<file path="config.mk">
export PLATFORM = ihp-sg13g2
export DESIGN_NAME = fir_mc_filter
export DESIGN_NICKNAME = d
export VERILOG_FILES = /design/src/rtl/fir_mc_filter.sv
export SDC_FILE = /design/constraint.sdc
export NUM_CORES = 2
export LEC_CHECK = 0
export ABC_CLOCK_PERIOD_IN_PS = 14500
export BUFFER_PORTS_ARGS = -buffer_cell sg13g2_buf_2
export CAP_MARGIN = 30
export CORE_MARGIN = 25
export CORE_UTILIZATION = 35
export CTS_BUF_LIST = sg13g2_buf_8
export DETAILED_ROUTE_END_ITERATION = 16
export GPL_TIMING_DRIVEN = 0
export HOLD_SLACK_MARGIN = 0.12
export PLACE_DENSITY_LB_ADDON = 0.2
export SLEW_MARGIN = 30
export SYNTH_ARGS = -nofsm -noshare
export SYNTH_HDL_FRONTEND = slang
export SYNTH_SLANG_ARGS = --single-unit
</file>
<file path="constraint.sdc">
create_clock -name clk -period 14.5 [get_ports clk]
set_input_delay 0 -clock clk [delete_from_list [all_inputs] [get_ports clk]]
set_output_delay 0 -clock clk [all_outputs]
set_load 0.005 [all_outputs]
</file>
<file path="src/rtl/fir_mc_filter.sv">
// Multi-channel FIR filter: one delay line per channel, shared coefficient set,
// single time-shared multiplier sequenced by an IDLE/MAC/ROUND/OUT FSM.
module fir_mc_filter #(
  parameter int WIDTH    = 16,
  parameter int TAPS     = 8,
  parameter int CHANNELS = 2,
  parameter int FRAC     = 12,
  localparam int CW      = (CHANNELS > 1) ? $clog2(CHANNELS) : 1,
  localparam int KW      = (TAPS > 1) ? $clog2(TAPS) : 1
) (
  input  logic                    clk,
  input  logic                    reset,
  input  logic                    in_valid,
  output logic                    in_ready,
  input  logic signed [WIDTH-1:0] in_data,
  input  logic [CW-1:0]           in_chan,
  input  logic                    coeff_we,
  input  logic [KW-1:0]           coeff_addr,
  input  logic signed [WIDTH-1:0] coeff_data,
  output logic                    coeff_err,
  output logic                    out_valid,
  input  logic                    out_ready,
  output logic signed [WIDTH-1:0] out_data,
  output logic [CW-1:0]           out_chan,
  output logic                    out_sat
);

  localparam int ACCW = 2*WIDTH + $clog2(TAPS);
  localparam logic [KW:0]              TAPS_W = (KW+1)'(TAPS);
  localparam logic [KW-1:0]            LAST   = KW'(TAPS-1);
  localparam logic [CW-1:0]            CH_MAX = CW'(CHANNELS-1);
  localparam logic signed [WIDTH-1:0]  UNITY  = WIDTH'(1) << FRAC;
  localparam logic signed [ACCW-1:0]   HALF   = ACCW'(1) << (FRAC-1);
  localparam logic signed [ACCW-1:0]   MAXV   = {{(ACCW-WIDTH+1){1'b0}}, {(WIDTH-1){1'b1}}};
  localparam logic signed [ACCW-1:0]   MINV   = {{(ACCW-WIDTH+1){1'b1}}, {(WIDTH-1){1'b0}}};

  typedef enum logic [1:0] {IDLE, MAC, ROUND, OUT} state_t;
  state_t state, state_nxt;

  logic signed [WIDTH-1:0]   coeff [TAPS];
  logic signed [WIDTH-1:0]   dl    [CHANNELS][TAPS];
  logic signed [ACCW-1:0]    acc;
  logic [KW-1:0]             tap;
  logic [CW-1:0]             cur_chan;

  logic                      xfer;
  logic                      coeff_ok;
  logic [CW-1:0]             chan_sel;
  logic signed [2*WIDTH-1:0] prod;
  logic signed [ACCW-1:0]    rnd;
  logic signed [ACCW-1:0]    shifted;

  assign in_ready  = (state == IDLE);
  assign out_valid = (state == OUT);
  assign xfer      = in_valid && in_ready;
  // Writes only land while idle and not racing an input transfer, so the
  // coefficient set is frozen for the whole MAC of every accepted sample.
  assign coeff_ok  = (state == IDLE) && !xfer && ({1'b0, coeff_addr} < TAPS_W);
  assign chan_sel  = (in_chan >= CH_MAX) ? CH_MAX : in_chan;
  assign prod      = coeff[tap] * dl[cur_chan][tap];
  assign rnd       = acc + HALF;
  assign shifted   = rnd >>> FRAC;

  always_comb begin
    state_nxt = state;
    unique case (state)
      IDLE:    if (in_valid) state_nxt = MAC;
      MAC:     if (tap == LAST) state_nxt = ROUND;
      ROUND:   state_nxt = OUT;
      OUT:     if (out_ready) state_nxt = IDLE;
      default: state_nxt = IDLE;
    endcase
  end

  always_ff @(posedge clk or posedge reset) begin
    if (reset) state <= IDLE;
    else       state <= state_nxt;
  end

  always_ff @(posedge clk or posedge reset) begin
    if (reset) begin
      for (int unsigned c = 0; c < CHANNELS; c++)
        for (int unsigned k = 0; k < TAPS; k++)
          dl[c][k] <= '0;
      for (int unsigned k = 0; k < TAPS; k++)
        coeff[k] <= (k == 0) ? UNITY : '0;
      acc       <= '0;
      tap       <= '0;
      cur_chan  <= '0;
      coeff_err <= 1'b0;
      out_data  <= '0;
      out_chan  <= '0;
      out_sat   <= 1'b0;
    end else begin
      coeff_err <= coeff_we && !coeff_ok;
      if (coeff_we && coeff_ok)
        coeff[coeff_addr] <= coeff_data;

      if (xfer) begin
        for (int unsigned k = TAPS-1; k > 0; k--)
          dl[chan_sel][k] <= dl[chan_sel][k-1];
        dl[chan_sel][0] <= in_data;
        acc      <= '0;
        tap      <= '0;
        cur_chan <= chan_sel;
      end

      if (state == MAC) begin
        acc <= acc + {{(ACCW-2*WIDTH){prod[2*WIDTH-1]}}, prod};
        tap <= tap + 1'b1;
      end

      if (state == ROUND) begin
        out_chan <= cur_chan;
        if (shifted > MAXV) begin
          out_data <= MAXV[WIDTH-1:0];
          out_sat  <= 1'b1;
        end else if (shifted < MINV) begin
          out_data <= MINV[WIDTH-1:0];
          out_sat  <= 1'b1;
        end else begin
          out_data <= shifted[WIDTH-1:0];
          out_sat  <= 1'b0;
        end
      end
    end
  end

endmodule
</file>
Yosys cells after proc, flatten, opt, wreduce, memory -nomap -nowiden
Index checks and enable logic that the tools add are counted.

word-level totals
  flip-flop bits (word level) = 444
  input bits = 41
  output and inout bits = 21
  logic and storage cells = 119

operators by class
  add/sub/neg operators = 3
  $mul = 1
  $lt $le $gt $ge = 9
  equal/unequal tests = 7
  multiplexer cells = 52
  bitwise gates (word level) = 4
  reduce and logical (&&, ||, !) cells = 11

operator list
  kind                                                             count
  bitwise mux 256 bit                                              8
  demux 128 bit (select 1 bit)                                     8
  two-way mux 128 bit                                              7
  bitwise mux 128 bit                                              1
  two-way mux 16 bit                                               8
  two-way mux 112 bit                                              1
  binary-select mux 16 bit (select 3 bit)                          2
  two-way mux 96 bit                                               1
  two-way mux 80 bit                                               1
  two-way mux 35 bit                                               2
  two-way mux 64 bit                                               1
  demux 16 bit (select 3 bit)                                      1
  two-way mux 48 bit                                               1
  adder 35 x 13 -> 35 bit, second input constant                   1
  adder 35 bit                                                     1
  multiplier 16 x 16 -> 32 bit                                     1
  two-way mux 32 bit                                               1
  greater-than comparator 23 x 16 -> 1 bit, second input constant  1
  less-than comparator 23 x 16 -> 1 bit, second input constant     1
  >= comparator 4 bit, second input constant                       2
  NOT 3 -> 4 bit                                                   2
  one-hot mux 2 bit (4 select lines)                               1
  logical AND 1 bit                                                6
  two-way mux 2 bit                                                3
  17 further kinds                                                 25

Logic depth before layout (Yosys ltp)
  depth in word-level cells = 15
  depth in mapped cells = 58
  gate-level depth less buffers = 40

Worst setup path before layout
Ideal clock, no wire load.

  path type = register to register
  start = reg tap[2]
  end = reg acc[34]
  library setup time = 0.119 ns
  arrival time = 6.041 ns
  data required time = 14.381 ns
  path slack = 8.340 ns
  cell stages (with the launch flop) = 55
  path buffers = 14
  period minus slack after synthesis = 6.160 ns
  cells stage by stage = dfrbpq_1 -> buf_8 -> buf_16 -> mux2_1 -> mux4_1 -> and2_1 -> buf_4 -> o21ai_1 -> xnor2_1 -> xnor2_1 -> buf_4 -> xnor2_1 -> xor2_1 -> buf_4 -> or3_1 -> buf_8 -> a21o_1 -> buf_2 -> (+19 left out) -> nor3_2 -> o21ai_1 -> buf_2 -> a21oi_2 -> a21o_1 -> buf_4 -> a21oi_2 -> o21ai_1 -> a22oi_1 -> o21ai_1 -> a21o_1 -> a21o_1 -> a21o_1 -> a21o_1 -> a221oi_1 -> a22oi_1 -> mux2_1 -> a21o_1

between the ends
  longest elaborated chain between the ends = 7
  elaborated cells between the ends (all ways) = 10
  those cells by class = 1 x add/sub; 1 x mul; 7 x mux; 1 x bitwise

RTL lines
  item                                                    line  RTL
  start: declaration                                      43    logic [KW-1:0] tap;
  start signal: assignment                                110   tap <= tap + 1'b1;
  NOT 3 -> 4 bit (implied by the code) (*)                60    assign prod = coeff[tap] * dl[cur_chan][tap];
  binary-select mux 16 bit (select 3 bit)                 60
  two-way mux 16 bit (implied by the code) (2 in series)  60
  multiplier 16 x 16 -> 32 bit (*)                        60
  adder 35 bit (*)                                        109   acc <= acc + {{(ACCW-2*WIDTH){prod[2*WIDTH-1]}}, prod};
  two-way mux 35 bit (*)                                  108   if (state == MAC) begin
  end signal: assignment                                  109
  end: declaration                                        42    logic signed [ACCW-1:0] acc;

Mark *: on every way between the ends. The rest lies on a longest branch, timed or not. The select of a mux whose other input is x is not followed.
A chain may end at the register's enable or synchronous reset.

Final worst setup path
  start = reg tap[0]
  end = reg acc[33]

The elaborated chain is that of the path after synthesis.

==> results.cfg <==
[sta]
drv_fanout = 0
fmax_mhz = 110
rsz0062_at_grt = false
relSlewSlack = 0.791
slew_violations = 0
hold_viol = 0
worst_pin_slew_ps = 523
period_share = 0.628
setup_violations = 0
fin_setup_tns_ps = 0
fin_skew_ps = 40.6
min_period_ps = 9110

[synthesis]
synth_nets = 4208
yosysMostFrequentCell = nand2_1
synth_area_um2 = 65300
syn-instance-count = 4167
synth_cell_types = 38
yosysTopAreaCell = dfrbpq_1
yosysSeqAreaShare = 0.333
ys.flop_type = dfrbpq_1
ys_ff_latch = 444
avgSynthCellArea_um2 = 15.7
yosysWarnings = 1
synth_commonest_cells = 539 x nand2_1, 455 x mux2_1, 444 x dfrbpq_1
synth.area.top_cells = dfrbpq_1 33%, mux2_1 13%, xnor2_1 9.4%
synth_top_area_share = 0.333

[floorplan]
die_w_um = 482
tapCellCount = 0
core_area_um2 = 184000
die_area_um2 = 232000
pin_count = 62
die_h_um = 482
start_util = 0.354
row_count = 113

[job]
drv_cap = 0

[routing]
wl_metal4_um = 5820
ant_nets = 0
wl_metal3_um = 69500
via_per_inst = 6.63
totalWireLength_um = 156000
drc = 0
wirelength_metal2_um = 80500
num_vias = 30300
top_layer_used = Metal5
avgRoutedWirePerCell_um = 34.2
first_iter_violations = 1439
first_pass_iters = 5

[global_routing]
track_usage = 0.0852
grt_antenna_before_repair = 0
grt_pass1_wl_um = 228000
overflow = 0
grt_max_degree = 9
grt_pass1_vias = 30500

[cts]
insertion_delay_ps = 370
cts_setup_buffers = 0
h-tree-depth = 3
clk_pin_slew_ps = 40
clkSinkCount = 444
numCtsBuffers = 65
clock_path_buffers = 3
cts_tree = built
cts-root-buf = buf_8

[setup_path]
crit_path_start_kind = flop
crit_path_max_incr_delay_ps = 420
path_delay_family = buffers and inverters
cp_num_buf_inv = 22
cp.arrival_ps = 9350
crit_type = flop to flop
cp.required_ps = 14740
cp_max_fo = 8
critPathCaptureType = flop
crit_slowest_cell = buf_1

[status]
outcome = finished, final reports clean

[placement]
hpwl_um = 127000
gp_congestion = 0.467
placement.io_buffers = 42

[finish]
diodes = 0
nNetsFinal = 4608
area_growth_pct = 6.71
drive_gt1_frac = 0.0646

[worst_hold_path]
min_path_type = primary input to flop
tightest hold or removal path: cells and delay by family:
family | cells | cell delay, ps
buffers and inverters | 2 | 410
multiplexers | 1 | 90
layout by cell type, fill, tap and decap left out, types with 91 or more instances in the layout:
master,instances
dfrbpq_1,444
a21oi_1,209
nand2_1,539
a21o_1,107
mux2_1,455
buf_2,125
inv_1,122
buf_1,505
nor2_1,278
o21ai_1,349
buf_8,91
xnor2_1,424
xor2_1,163
mux4_1,103
state kept, by name (all words and copies together), names as in the netlist:
name and flops:
acc 35, state 2, coeff 128, tap 3, out_data 16, coeff_err 1, dl 256, out_chan 1
cur_chan 1, out_sat 1
final timing paths:
path,start,to,slack [ps],depth (start not counted)
worst max-delay path,tap[0]$_DFFE_PP0P_,acc[33]$_DFFE_PP0P_,5390,60
worst min-delay path,in_data[7],dl[119]$_DFFE_PP0P_,220,3
worst max register to register,tap[0]$_DFFE_PP0P_,acc[33]$_DFFE_PP0P_,5390,60
worst min register to register,coeff[124]$_DFFE_PP1P_,coeff[124]$_DFFE_PP1P_,290,2
max in group asynchronous,reset,dl[104]$_DFFE_PP0P_,12840,9
min in group asynchronous,reset,acc[24]$_DFFE_PP0P_,420,4
final cells by class:
| type | count | area [um^2] |
|---|---|---|
| sequential | 444 | 21800 |
| timing repair buffer | 333 | 2840 |
| inverter | 131 | 729 |
| multi-input combinational | 3184 | 38900 |
| buffer | 408 | 3970 |
| clock inverter | 1 | 10.9 |
| fill | 11700 | 115000 |
| clock buffer | 65 | 1530 |
layer usage:
metal | up-vias | track usage
Metal1 | 15400 | -
Metal2 | 14300 | 0.204
Metal3 | 601 | 0.139
Metal4 | 8 | 0.00413
Metal5 | - | 0.000307
stage by stage:
| stage | cell area (um^2) | util | setup WS, ps | hold slack [ps] | std cells |
|---|---|---|---|---|---|
| after floorplan | 65300 | - | 6830 | 90.1 | 4167 |
| after global placement | 65700 | 0.356 | 3110 | 169 | 4209 |
| after detailed placement | 67500 | 0.366 | 5400 | 169 | 4462 |
| after CTS | 69700 | 0.378 | 5380 | 161 | 4565 |
| after global routing | 69700 | 0.378 | 4610 | 129 | 4566 |
| final | 69700 | 0.378 | 5390 | 223 | 4566 |
timing repair:
item                      in CTS  in global routing
hold endpoints to repair     164                  2
hold buffers                  37                  1
gates resized for setup        0                  0
logic make-up (layout without fill, tap and decap cells):
| group | after synthesis | in the layout | share of synthesized area |
|---|---|---|---|
| AOI/OAI and AO/OA | 765 | 765 | 0.117 |
| xor gates and xnor gates | 587 | 587 | 0.130 |
| buffers and inverters | 539 | 938 | 0.0720 |
| DFF | 444 | 444 | 0.333 |
| muxes | 558 | 558 | 0.186 |
| and+or+nand+nor | 1274 | 1274 | 0.161 |
Power is left out: the tool's default activity adds up to more than one toggle a clock period on the data nets, which glitch-free logic cannot reach.
